### config.mk
export PLATFORM = asap7
export DESIGN_NAME = powerup_spawn_scheduler
export DESIGN_NICKNAME = d
export VERILOG_FILES = /design/src/rtl/powerup_spawn_scheduler.sv
export SDC_FILE = /design/constraint.sdc
export NUM_CORES = 1
export LEC_CHECK = 0
export ABC_AREA = 1
export BUFFER_PORTS_ARGS = -buffer_cell BUFx2_ASAP7_75t_R
export CORE_UTILIZATION = 50
export CORNER = TC
export CTS_BUF_LIST = BUFx4_ASAP7_75t_R BUFx8_ASAP7_75t_R BUFx16f_ASAP7_75t_R
export DETAILED_ROUTE_END_ITERATION = 8
export GPL_ROUTABILITY_DRIVEN = 0
export PLACE_DENSITY = 0.75
export RECOVER_POWER = 25
export SLEW_MARGIN = 5
export SYNTH_ARGS = -nofsm -noshare
export SYNTH_HDL_FRONTEND = slang
export SYNTH_SLANG_ARGS = --single-unit
### constraint.sdc
# times in ps, capacitances in fF
create_clock -name clk -period 270 [get_ports clk]
set_clock_uncertainty 10 [all_clocks]
set_input_delay 0 -clock clk [delete_from_list [all_inputs] [get_ports clk]]
set_output_delay 0 -clock clk [all_outputs]
set_load 3 [all_outputs]
### src/rtl/powerup_spawn_scheduler.sv
// powerup_spawn_scheduler: paces powerup spawns with a frame-tick cooldown,
// draws candidate tiles from a free-running 16-bit Galois LFSR, probes the
// maze wall map through a registered read port, retries on walls and hands
// a spawn command for the lowest free slot to the powerup manager.
// Optional feature macro: SPAWN_EXCLUDE_EN adds player_tile_x/y inputs and
// rejects candidates within one tile of the player as if they were walls.
module powerup_spawn_scheduler #(
   parameter int          NUM_SLOTS      = 3,
   parameter int          SPAWN_INTERVAL = 300,
   parameter int          MAX_RETRIES    = 8,
   parameter int          MAZE_W         = 20,
   parameter int          MAZE_H         = 20,
   parameter logic [15:0] LFSR_SEED      = 16'hACE1
) (
   input  logic                 clk,
   input  logic                 reset,
   input  logic                 frame_tick,
   input  logic                 enable,
   input  logic [NUM_SLOTS-1:0] slot_visible,
`ifdef SPAWN_EXCLUDE_EN
   input  logic [4:0]           player_tile_x,
   input  logic [4:0]           player_tile_y,
`endif
   output logic                 maze_rd_en,
   output logic [4:0]           maze_rd_x,
   output logic [4:0]           maze_rd_y,
   input  logic                 maze_rd_wall,
   output logic                 spawn_valid,
   input  logic                 spawn_ready,
   output logic [1:0]           spawn_slot,
   output logic [4:0]           spawn_tile_x,
   output logic [4:0]           spawn_tile_y,
   output logic [1:0]           spawn_type,
   output logic                 busy,
   output logic [7:0]           fail_count
);

   localparam int CD_W = (SPAWN_INTERVAL < 1) ? 1 : $clog2(SPAWN_INTERVAL + 1);
   localparam int RT_W = (MAX_RETRIES < 1) ? 1 : $clog2(MAX_RETRIES + 1);
   localparam logic [CD_W-1:0] CD_RELOAD = CD_W'(SPAWN_INTERVAL);
   localparam logic [RT_W-1:0] RT_LIMIT  = RT_W'(MAX_RETRIES);

   typedef enum logic [2:0] {
      S_IDLE  = 3'd0,
      S_WAIT  = 3'd1,
      S_PICK  = 3'd2,
      S_READ  = 3'd3,
      S_CHECK = 3'd4,
      S_OFFER = 3'd5
   } state_t;

   state_t          state_q, state_d;
   logic [15:0]     lfsr_q, lfsr_d;
   logic [CD_W-1:0] cooldown_q, cooldown_d;
   logic [RT_W-1:0] retries_q, retries_d;
   logic [7:0]      fail_q, fail_d;
   logic [4:0]      tile_x_q, tile_x_d, tile_y_q, tile_y_d;
   logic [1:0]      type_q, type_d, slot_q, slot_d;
   logic            rd_en_q, rd_en_d, valid_q, valid_d, busy_q, busy_d;

   logic            free_any_s;
   logic [1:0]      free_idx_s;
   logic [4:0]      cand_x_s, cand_y_s;
   logic [1:0]      cand_type_s;
   logic            in_range_s, excl_s, wall_hit_s;
   logic [RT_W-1:0] retry_inc_s;

`ifdef SPAWN_EXCLUDE_EN
   function automatic logic within_one(input logic [4:0] a, input logic [4:0] b);
      logic [4:0] diff;
      diff = (a >= b) ? (a - b) : (b - a);
      return (diff <= 5'd1);
   endfunction

   assign excl_s = within_one(cand_x_s, player_tile_x) && within_one(cand_y_s, player_tile_y);
`else
   assign excl_s = 1'b0;
`endif

   // Lowest-index free slot; scanning downward lets the lowest index win.
   always_comb begin
      free_any_s = 1'b0;
      free_idx_s = 2'd0;
      for (int i = NUM_SLOTS - 1; i >= 0; i--) begin
         if (!slot_visible[i]) begin
            free_any_s = 1'b1;
            free_idx_s = 2'(i);
         end else begin
            free_any_s = free_any_s;
         end
      end
   end

   // Candidate tile and type straight from the LFSR; type code 3 folds to speed.
   always_comb begin
      cand_x_s    = lfsr_q[4:0];
      cand_y_s    = lfsr_q[9:5];
      cand_type_s = (lfsr_q[11:10] == 2'd3) ? 2'd0 : lfsr_q[11:10];
      in_range_s  = (int'(cand_x_s) < MAZE_W) && (int'(cand_y_s) < MAZE_H);
      retry_inc_s = retries_q + RT_W'(1);
   end

   // Next-state, counter and output-register computation for the sequencer.
   always_comb begin
      state_d    = state_q;
      lfsr_d     = {1'b0, lfsr_q[15:1]} ^ (lfsr_q[0] ? 16'hB400 : 16'h0000);
      cooldown_d = cooldown_q;
      retries_d  = retries_q;
      fail_d     = fail_q;
      tile_x_d   = tile_x_q;
      tile_y_d   = tile_y_q;
      type_d     = type_q;
      slot_d     = slot_q;
      wall_hit_s = 1'b0;

      case (state_q)
         S_IDLE: begin
            if (enable) begin
               cooldown_d = CD_RELOAD;
               state_d    = S_WAIT;
            end else begin
               state_d = S_IDLE;
            end
         end
         S_WAIT: begin
            // A tick arriving while already at zero is simply ignored.
            if (cooldown_q == '0) begin
               state_d = free_any_s ? S_PICK : S_WAIT;
            end else if (frame_tick) begin
               cooldown_d = cooldown_q - CD_W'(1);
            end else begin
               cooldown_d = cooldown_q;
            end
         end
         S_PICK: begin
            if (!free_any_s) begin
               cooldown_d = '0;
               state_d    = S_WAIT;
            end else if (!in_range_s) begin
               state_d = S_PICK;
            end else if (excl_s) begin
               wall_hit_s = 1'b1;
            end else begin
               tile_x_d = cand_x_s;
               tile_y_d = cand_y_s;
               type_d   = cand_type_s;
               slot_d   = free_idx_s;
               state_d  = S_READ;
            end
         end
         S_READ: begin
            state_d = S_CHECK;
         end
         S_CHECK: begin
            if (maze_rd_wall) begin
               wall_hit_s = 1'b1;
            end else begin
               state_d = S_OFFER;
            end
         end
         S_OFFER: begin
            if (spawn_ready) begin
               retries_d  = '0;
               cooldown_d = CD_RELOAD;
               state_d    = S_WAIT;
            end else begin
               state_d = S_OFFER;
            end
         end
         default: begin
            state_d = S_IDLE;
         end
      endcase

      // Shared retry/give-up path for maze walls and player-exclusion hits.
      if (wall_hit_s) begin
         if (retry_inc_s >= RT_LIMIT) begin
            fail_d     = (fail_q == 8'hFF) ? fail_q : fail_q + 8'd1;
            retries_d  = '0;
            cooldown_d = CD_RELOAD;
            state_d    = S_WAIT;
         end else begin
            retries_d = retry_inc_s;
            state_d   = S_PICK;
         end
      end else begin
         retries_d = retries_d;
      end

      // Dropping enable aborts from anywhere; the failure tally survives.
      if (!enable) begin
         state_d   = S_IDLE;
         retries_d = '0;
         fail_d    = fail_q;
      end else begin
         state_d = state_d;
      end

      rd_en_d = (state_d == S_READ);
      valid_d = (state_d == S_OFFER);
      busy_d  = (state_d != S_IDLE) && (state_d != S_WAIT);
   end

   // State, LFSR, counters and registered outputs.
   always_ff @(posedge clk or posedge reset) begin
      if (reset) begin
         state_q    <= S_IDLE;
         lfsr_q     <= LFSR_SEED;
         cooldown_q <= '0;
         retries_q  <= '0;
         fail_q     <= 8'd0;
         tile_x_q   <= 5'd0;
         tile_y_q   <= 5'd0;
         type_q     <= 2'd0;
         slot_q     <= 2'd0;
         rd_en_q    <= 1'b0;
         valid_q    <= 1'b0;
         busy_q     <= 1'b0;
      end else begin
         state_q    <= state_d;
         lfsr_q     <= lfsr_d;
         cooldown_q <= cooldown_d;
         retries_q  <= retries_d;
         fail_q     <= fail_d;
         tile_x_q   <= tile_x_d;
         tile_y_q   <= tile_y_d;
         type_q     <= type_d;
         slot_q     <= slot_d;
         rd_en_q    <= rd_en_d;
         valid_q    <= valid_d;
         busy_q     <= busy_d;
      end
   end

   assign maze_rd_en   = rd_en_q;
   assign maze_rd_x    = tile_x_q;
   assign maze_rd_y    = tile_y_q;
   assign spawn_valid  = valid_q;
   assign spawn_slot   = slot_q;
   assign spawn_tile_x = tile_x_q;
   assign spawn_tile_y = tile_y_q;
   assign spawn_type   = type_q;
   assign busy         = busy_q;
   assign fail_count   = fail_q;

endmodule

==> results of run 1 <==
-- repair_timing --
item	4_1_cts	5_1_grt
endpoints found under the hold margin	48	0
hold buffers	26	0
setup buffers	0	3
setup endpoints to repair	0	7
gates resized for setup	0	4
-- stage by stage --
stage                     area, um2  setup TNS (ps)
final                          57.3               0
after CTS                      56.9               0
after global routing           57.3               0
after detailed placement       53.9               0
after floorplan                47.6           -27.7
after global placement         53.9               0
-- synth_stat cells (all sizes together) --
| cell type | number | area [um2] |
|---|---|---|
| DFFASRHQN | 56 | 21.2 |
| OR3 | 6 | 0.525 |
| OA22 | 1 | 0.146 |
| XNOR2 | 1 | 0.160 |
| XOR2 | 11 | 1.76 |
| TIEHI | 1 | 0.0437 |
| OA21 | 4 | 0.408 |
| NOR2 | 36 | 3.32 |
| AND3 | 6 | 0.525 |
| NAND3 | 10 | 1.87 |
| AOI21 | 13 | 1.52 |
| AOI22 | 1 | 0.146 |
| OAI21 | 18 | 2.10 |
| AO21 | 21 | 1.84 |
| INV | 65 | 3.08 |
| NAND2 | 40 | 3.97 |
| NOR3 | 1 | 0.160 |
| BUF | 16 | 1.63 |
| OR4 | 1 | 0.102 |
| AND2 | 6 | 0.583 |
-- worst paths after layout --
check | slack (ps) | end
setup / recovery | 7 | fail_count[5]
hold / removal | 2 | busy
setup reg to reg | 7 | fail_count[5]
hold reg to reg | 36 | lfsr_q[14]
max in group asynchronous | 117 | cooldown_q[6]
min in group asynchronous | 34 | lfsr_q[15]
-- cells by family after synthesis --
logic type      after synthesis  share of synthesized area, %
buf+inv                      81                          10.4
flops                        56                          47.1
other cells                   1                        0.0970
compound gates               58                          13.6
simple gates                106                          24.5
xor+xnor                     12                          4.27
-- layout by cell type, fill, tap and decap left out, drive strengths merged --
cell type and count:
CKINVDC 1, NOR3 1, XNOR2 1, AND3 6
INV 67, OR3 6, NAND3 10, OAI21 18
BUF 107, TIEHI 56, AO21 21, AOI21 13
OA21 4, OA22 1, NAND2 40, AOI22 1
AND2 6, NOR2 36, XOR2 11, DFFASRHQN 56
OR4 1
-- flip-flops by register name (all words and copies together), names as in the netlist, 2 cells and up --
name,cells
fail_count,8
lfsr_q,16
maze_rd_y,5
retries_q,3
state_q,3
spawn_slot,2
spawn_type,2
maze_rd_x,5
cooldown_q,9
-- cell type report --
type,count,area (um2)
Inverter,65,3.09
Tap cell,68,1.98
Clock inverter,3,0.539
Fill cell,455,29.4
Multi-Input combinational cell,176,19.4
Tie cell,56,2.45
Sequential cell,56,21.2
Timing Repair Buffer,102,8.15
Clock buffer,5,0.510
-- power groups by stage --
stage	Sequential (mW)	Clock, mW	Combinational (mW)
2_1_floorplan	0.186	0	0.0811
3_3_place_gp	0.183	0	0.114
6_report	0.177	0.129	0.123
5_1_grt	0.178	0.137	0.130
4_1_cts	0.177	0.130	0.122
3_5_place_dp	0.183	0	0.115
-- critical path, cell delays in order (launching register included) --
cell	delay, ps
DFFASRHQNx1	64
BUFx6f	26
INVx8	10
NAND2x2	14
NOR2x2	17
NAND2x2	18
NOR2x2	14
OAI21x1	16
BUFx6f	31
NAND2x1	13
OAI21x1	9
-- metal layers --
metal  up-vias  part of all wire, %  track usage (%)
M1        1182                    -                -
M2        1685                   38             17.0
M3         140                   50             15.4
M4          22                  8.4             2.21
M5           0                  2.4             1.79
M6           0                    0                0
M7           -                    0                0
==> flow_metrics.tcl, run 1 <==
set metrics [dict create \
    status "finished clean" \
    diodes 0 \
    hold_path_class "in -> reg" \
    nNetsFinal 471 \
    p_leak_nw 44.9 \
    synth.distinct_cells 30 \
    grt_max_degree 24 \
    clock_sinks 56 \
    io_pins 44 \
    worstSetupStartpoint "state_q[2]" \
    slew_viol_final 0 \
    wirelength_um 760 \
    arrival_ps 297 \
    worstMarginPinSlew_ps 122 \
    ys_seq_elements 56 \
    p_total_uw 429 \
    synth_area_um2 45.1 \
    post-place-ws_ps 9.05 \
    placed_cells 494 \
    grt_pass1_vias 2949 \
    crit_fanout 8 \
    critPathKind "reg -> reg" \
    via_per_inst 5.70 \
    relSlewSlack_pct 61.8 \
    core_um2 86.8 \
    ir_worst_vdd_mv 3.74 \
    drt-m2-wl_um 292 \
    start_util_pct 52.0 \
    swShare_pct 39.1 \
    reg2regPathDepth 10 \
    grt.overflow.total 0 \
    cts.path.max_buffers 2 \
    cts_buffers 5 \
    worstHoldStart "spawn_ready" \
    cts-htree-levels 2 \
    cp-end-kind "flop" \
    drt-wirelength-per-cell_um 1.43 \
    pwr_density_cell_nw_per_um2 7480 \
    setup_viol 0 \
    crit_required_ps 304 \
    grt_first_pass_wirelength_um 1330 \
    comb_power_share_pct 28.6 \
    power_frac_seq_pct 41.3 \
    power.clock.fraction_pct 30.1 \
    postLayoutCoreUtil_pct 66.1 \
    maxCapViolCount 0 \
    drtAntennaViolNets 0 \
    fmax_ghz 3.81 \
    clk_pin_slew_worst_paths_ps 33 \
    fp-row-count 34 \
    worst_slack_ps 7.32 \
    layout-drive-gt1-share_pct 34.1 \
    timing.rr.start "state_q[2]" \
    timing_hold_violations_final 0 \
    yosysWarnings 1 \
    yosysSeqAreaShare_pct 47.1 \
    ctsRootBufferMaster "BUFx4" \
    instances_no_fill 531 \
    dieArea_um2 132 \
    drcViolationCount 0 \
    synthCells 314 \
    place_hpwl_um 584 \
    vias 3029 \
    grt_usage_pct 7.45 \
    wl_m3_um 383 \
    floorplan.die.height_um 11.5 \
    io_buffers 43 \
    cts_tree "done" \
    clkLatencyLatePin_ps 61 \
    drtIter0Drc 64 \
    die_w_um 11.5 \
    power.internal_uw 261 \
    switchingPower_uw 168 \
    synthToLayoutAreaGrowth_pct 27.1 \
    cp-start-kind "flop" \
    fin_hold_ws_ps 1.61 \
    route.m4.wl_um 64 \
    fin_crit_ps 263 \
    whs_path_depth 6 \
    grt_setup_unrepaired "no" \
    dr.pass1.iters 3 \
    syn_avg_cell_area_um2 0.144 \
    post-route-period-util_pct 97.3 \
]
No activity file was read; power rests on OpenSTA's default activity.
==> run 2: changes to the inputs <==
--- a/config.mk
+++ b/config.mk
@@ -8,4 +8,5 @@
 export ABC_AREA = 1
 export BUFFER_PORTS_ARGS = -buffer_cell BUFx2_ASAP7_75t_R
+export CORE_ASPECT_RATIO = 1.4
 export CORE_UTILIZATION = 50
 export CORNER = TC
@@ -13,5 +14,5 @@
 export DETAILED_ROUTE_END_ITERATION = 8
 export GPL_ROUTABILITY_DRIVEN = 0
-export PLACE_DENSITY = 0.75
+export PLACE_DENSITY = 0.81
 export RECOVER_POWER = 25
 export SLEW_MARGIN = 5
--- a/constraint.sdc
+++ b/constraint.sdc
@@ -4,3 +4,3 @@
 set_input_delay 0 -clock clk [delete_from_list [all_inputs] [get_ports clk]]
 set_output_delay 0 -clock clk [all_outputs]
-set_load 3 [all_outputs]
+set_load 10 [all_outputs]
==> flow_metrics.tcl, run 2 (same netlist as run 1, synthesis figures left out) <==
set metrics [dict create \
    clkLatencyLatePin_ps 60 \
    die_w_um 10.0 \
    drtIter0Drc 42 \
    drtAntennaViolNets 0 \
    timing_hold_violations_final 0 \
    grt.overflow.total 0 \
    fmax_ghz 3.73 \
    cts.path.max_buffers 2 \
    worstHoldStart "frame_tick" \
    multi_input_area_um2 19.2 \
    pwr_density_cell_nw_per_um2 7440 \
    top_register "lfsr_q" \
    swShare_pct 38.5 \
    ir_worst_vdd_mv 3.10 \
    slew_viol_final 0 \
    hold_path_class "in -> reg" \
    vias 2993 \
    timing.rr.start "state_q[2]" \
    power.internal_uw 263 \
    crit_fanout 6 \
    worstSetupStartpoint "state_q[2]" \
    clk_pin_slew_worst_paths_ps 31 \
    grt_max_degree 18 \
    reg2regPathDepth 10 \
    mostFrequentLayoutCells "BUFx2, INVx1, DFFASRHQNx1, TIEHIx1, NOR2x1" \
    grt_setup_unrepaired "yes" \
    ctsRootBufferMaster "BUFx4" \
    io_buffers 43 \
    worstMarginPinSlew_ps 116 \
    diodes 0 \
    comb_power_share_pct 30.1 \
    floorplan.die.height_um 13.2 \
    synthToLayoutAreaGrowth_pct 27.5 \
    relSlewSlack_pct 63.8 \
    dr.pass1.iters 4 \
    post-route-period-util_pct 99.2 \
    p_total_uw 428 \
    grt_pass1_vias 2995 \
    grt_usage_pct 7.63 \
    start_util_pct 51.0 \
    p_leak_nw 44.9 \
    cts_tree "done" \
    core_um2 88.5 \
    io_pins 44 \
    drcViolationCount 0 \
    cts_buffers 5 \
    layout_commonest_cell "BUFx2" \
    layout-drive-gt1-share_pct 33.5 \
    drt-wirelength-per-cell_um 1.42 \
    n_fill_cell 454 \
    fp-row-count 41 \
    grt_first_pass_wirelength_um 1320 \
    wirelength_um 776 \
    fin_crit_ps 268 \
    whs_path_depth 6 \
    cp-end-kind "flop" \
    ff_latch_area_um2 21.2 \
    critPathKind "reg -> reg" \
    cp-start-kind "flop" \
    timing.rr.end "cooldown_q[3]" \
    dieArea_um2 133 \
    clock_sinks 56 \
    place_hpwl_um 579 \
    cts-htree-levels 2 \
    setup_viol 0 \
    crit_required_ps 302 \
    reg2reg_slack_ps 2 \
    via_per_inst 5.49 \
    arrival_ps 300 \
    maxCapViolCount 0 \
    post-place-ws_ps -9.84 \
    switchingPower_uw 165 \
    nNetsFinal 471 \
    fin_setup_tns_ps 0 \
    worst_slack_ps 2.25 \
    whs_endpoint "cooldown_q[2]" \
    largest_reg_flops 16 \
    power_frac_seq_pct 41.4 \
    status "finished clean" \
    power.clock.fraction_pct 28.6 \
]
-- run 2: final cells by class --
cell class | count | share of cell area [%]
sequential | 56 | 36.9
tie | 56 | 4.26
timing repair buffer | 102 | 14.2
clock inverter | 2 | 0.659
multi-input combinational | 176 | 33.4
inverter | 65 | 5.42
tap | 82 | 4.16
clock buffer | 6 | 1.06
-- run 2: power by group through the flow --
stage                     logic [mW]  registers (mW)  clock network, mW
final                          0.129           0.177              0.122
after CTS                      0.128           0.177              0.125
after global placement         0.114           0.184                  0
after detailed placement       0.115           0.185                  0
after floorplan               0.0878           0.186                  0
after global routing           0.134           0.178              0.131
-- run 2: how the worst max path moves through the flow --
stage	to	slack (ps)	cells after the start
after global routing	cooldown_q[3]	-5	10
after floorplan	fail_count[1]	-9	7
final	cooldown_q[3]	2	10
after CTS	cooldown_q[3]	0.8	10
after detailed placement	fail_count[4]	-10	8
after global placement	fail_count[3]	-5	8
-- run 2: timing repair --
item / CTS / global route
pin swaps: 0 / 1
endpoints found under the hold margin: 40 / 0
gates resized for setup: 1 / 0
setup buffers: 2 / 7
hold buffers: 24 / 0
setup endpoints to repair: 12 / 11
-- run 2: layer usage --
layer  global-route usage, %  vias to the layer above  wire length, um
M1                         -                     1183                -
M2                      14.5                     1647              260
M3                      17.7                      127              433
M4                      2.14                       36               55
M5                      2.51                        0               26
M6                         0                        0                0
M7                         0                        -                0
-- run 2: through the flow --
stage | util, % | hold WS [ps] | cells | area (um2)
CTS | 64.4 | 1.07 | 538 | 56.9
global placement | 60.9 | 19.9 | 504 | 53.9
floorplan | - | -0.0274 | 369 | 47.6
detailed placement | 60.9 | 20.9 | 504 | 53.9
finish | 65.0 | 1.92 | 545 | 57.5
global route | 65.0 | 1.78 | 545 | 57.5
-- run 2: worst max-delay path, stage by stage (launching register included) --
cell and delay (ps):
DFFASRHQNx1 64, BUFx6f 28, INVx8 11, NAND2x2 12, NOR2x2 16, NAND2x2 14, BUFx3 26, NAND3x1 25
INVx1 13, OA21x2 20, OAI21x1 8
==> run 3: changes to the inputs <==
--- a/config.mk
+++ b/config.mk
@@ -11,8 +11,8 @@
 export CORE_UTILIZATION = 50
 export CORNER = TC
-export CTS_BUF_LIST = BUFx4_ASAP7_75t_R BUFx8_ASAP7_75t_R BUFx16f_ASAP7_75t_R
+export CTS_BUF_LIST = BUFx8_ASAP7_75t_R
 export DETAILED_ROUTE_END_ITERATION = 8
 export GPL_ROUTABILITY_DRIVEN = 0
-export PLACE_DENSITY = 0.81
+export PLACE_DENSITY = 0.75
 export RECOVER_POWER = 25
 export SLEW_MARGIN = 5
--- a/constraint.sdc
+++ b/constraint.sdc
@@ -4,3 +4,3 @@
 set_input_delay 0 -clock clk [delete_from_list [all_inputs] [get_ports clk]]
 set_output_delay 0 -clock clk [all_outputs]
-set_load 10 [all_outputs]
+set_load 1 [all_outputs]
==> flow_metrics.tcl, run 3 (same netlist as run 1, synthesis figures left out) <==
set metrics [dict create \
    status "complete, but fails checks" \
    failed_checks "hold timing" \
    grt_setup_unrepaired "yes" \
    worstMarginPinSlew_ps 305 \
    relSlewSlack_pct 4.71 \
    via_per_inst 5.51 \
    clk_pin_slew_worst_paths_ps 21 \
    top_register "lfsr_q" \
    post-place-ws_ps 0.180 \
    arrival_ps 290 \
    ir_worst_vdd_mv 2.89 \
    floorplan.die.height_um 13.2 \
    p_total_uw 445 \
    route.m4.wl_um 47 \
    critPathKind "reg -> reg" \
    slew_viol_final 0 \
    nNetsFinal 459 \
    pwr_density_cell_nw_per_um2 7770 \
    setup_viol 0 \
    drcViolationCount 0 \
    vias 2936 \
    place_hpwl_um 587 \
    reg2reg_slack_ps 4 \
    core_um2 88.5 \
    fin_hold_ws_ps -0.671 \
    mostFrequentLayoutCells "INVx1, DFFASRHQNx1, TIEHIx1, BUFx2, NOR2x1" \
    grt_first_pass_wirelength_um 1300 \
    post-route-period-util_pct 98.4 \
    dr.pass1.iters 3 \
    largest_reg_flops 16 \
    maxCapViolCount 0 \
    fmax_ghz 3.77 \
    synthToLayoutAreaGrowth_pct 26.9 \
    grt_usage_pct 7.53 \
    p_leak_nw 45.1 \
    io_buffers 43 \
    layout_commonest_cell "INVx1" \
    drt-m2-wl_um 253 \
    wl_m3_um 452 \
    die_w_um 10.0 \
    placed_cells 503 \
    cts_tree "done" \
    fin_setup_tns_ps 0 \
    cts_buffers 5 \
    fp-row-count 41 \
    layout-drive-gt1-share_pct 31.9 \
    hold_path_class "in -> reg" \
    drtAntennaViolNets 0 \
    cp-start-kind "flop" \
    dpl_cell_area_um2 54.0 \
    finalInstanceArea_um2 57.2 \
    timing_hold_violations_final 1 \
    io_pins 44 \
    start_util_pct 51.0 \
    fin_crit_ps 266 \
    dieArea_um2 133 \
    cts-htree-levels 2 \
    crit_required_ps 295 \
    grt_pass1_vias 2905 \
    grt.overflow.total 0 \
    crit_fanout 5 \
    postLayoutCoreUtil_pct 64.7 \
    drt-wirelength-per-cell_um 1.45 \
    instances_no_fill 533 \
    clkLatencyLatePin_ps 51 \
    grt_max_degree 34 \
    cp-end-kind "flop" \
    drtIter0Drc 75 \
    ctsRootBufferMaster "BUFx8" \
    wirelength_um 775 \
    worst_slack_ps 4.42 \
    cts.path.max_buffers 2 \
    diodes 0 \
    clock_sinks 56 \
]
==> run 3: changes by cell type in the layout (fill, tap and decap cells not counted), sizes merged <==
cell,change
INV,+1
BUF,-13
==> run 3: what timing repair did <==
| item | CTS | global route |
|---|---|---|
| endpoints found under the setup margin | 0 | 25 |
| endpoints found under the hold margin | 46 | 0 |
| resized for setup | 0 | 6 |
| hold buffers | 14 | 0 |
| setup buffers | 0 | 8 |
==> run 3: worst paths after layout <==
path,from,to,depth (start not counted)
worst max-delay path,state_q[1],fail_count[0],7
worst min-delay path,slot_visible[1],spawn_slot[0],5
worst max register to register,state_q[1],fail_count[0],7
worst min register to register,lfsr_q[15],lfsr_q[14],1
max in group asynchronous,reset,state_q[1],5
min in group asynchronous,reset,spawn_slot[0],4
==> run 3: worst max-delay path, stage by stage, from the launching register on <==
cell         delay (ps)
DFFASRHQNx1          87
NAND2x1              31
NOR2x2               19
NAND2x2              19
NOR2x2               13
OAI21x1              17
BUFx6f               28
XOR2x2               23
==> run 3: final cells by class <==
type / count / area, um2
Multi-Input combinational cell: 176 / 19.2
Tie cell: 56 / 2.45
Sequential cell: 56 / 21.2
Fill cell: 441 / 31.2
Inverter: 65 / 3.11
Clock buffer: 5 / 0.875
Timing Repair Buffer: 90 / 7.52
Clock inverter: 3 / 0.423
Tap cell: 82 / 2.39
==> run 3: routing by layer <==
metal	track usage, %	part of all wire [%]
M2	14.3	33
M3	17.4	58
M4	2.45	6.1
M5	2.32	2.7
M6	0	0
M7	0	0
==> run 3: power by group <==
part / internal, mW / switching (mW)
Combinational: 0.0505 / 0.0657
Clock: 0.0680 / 0.0817
Sequential: 0.167 / 0.0119
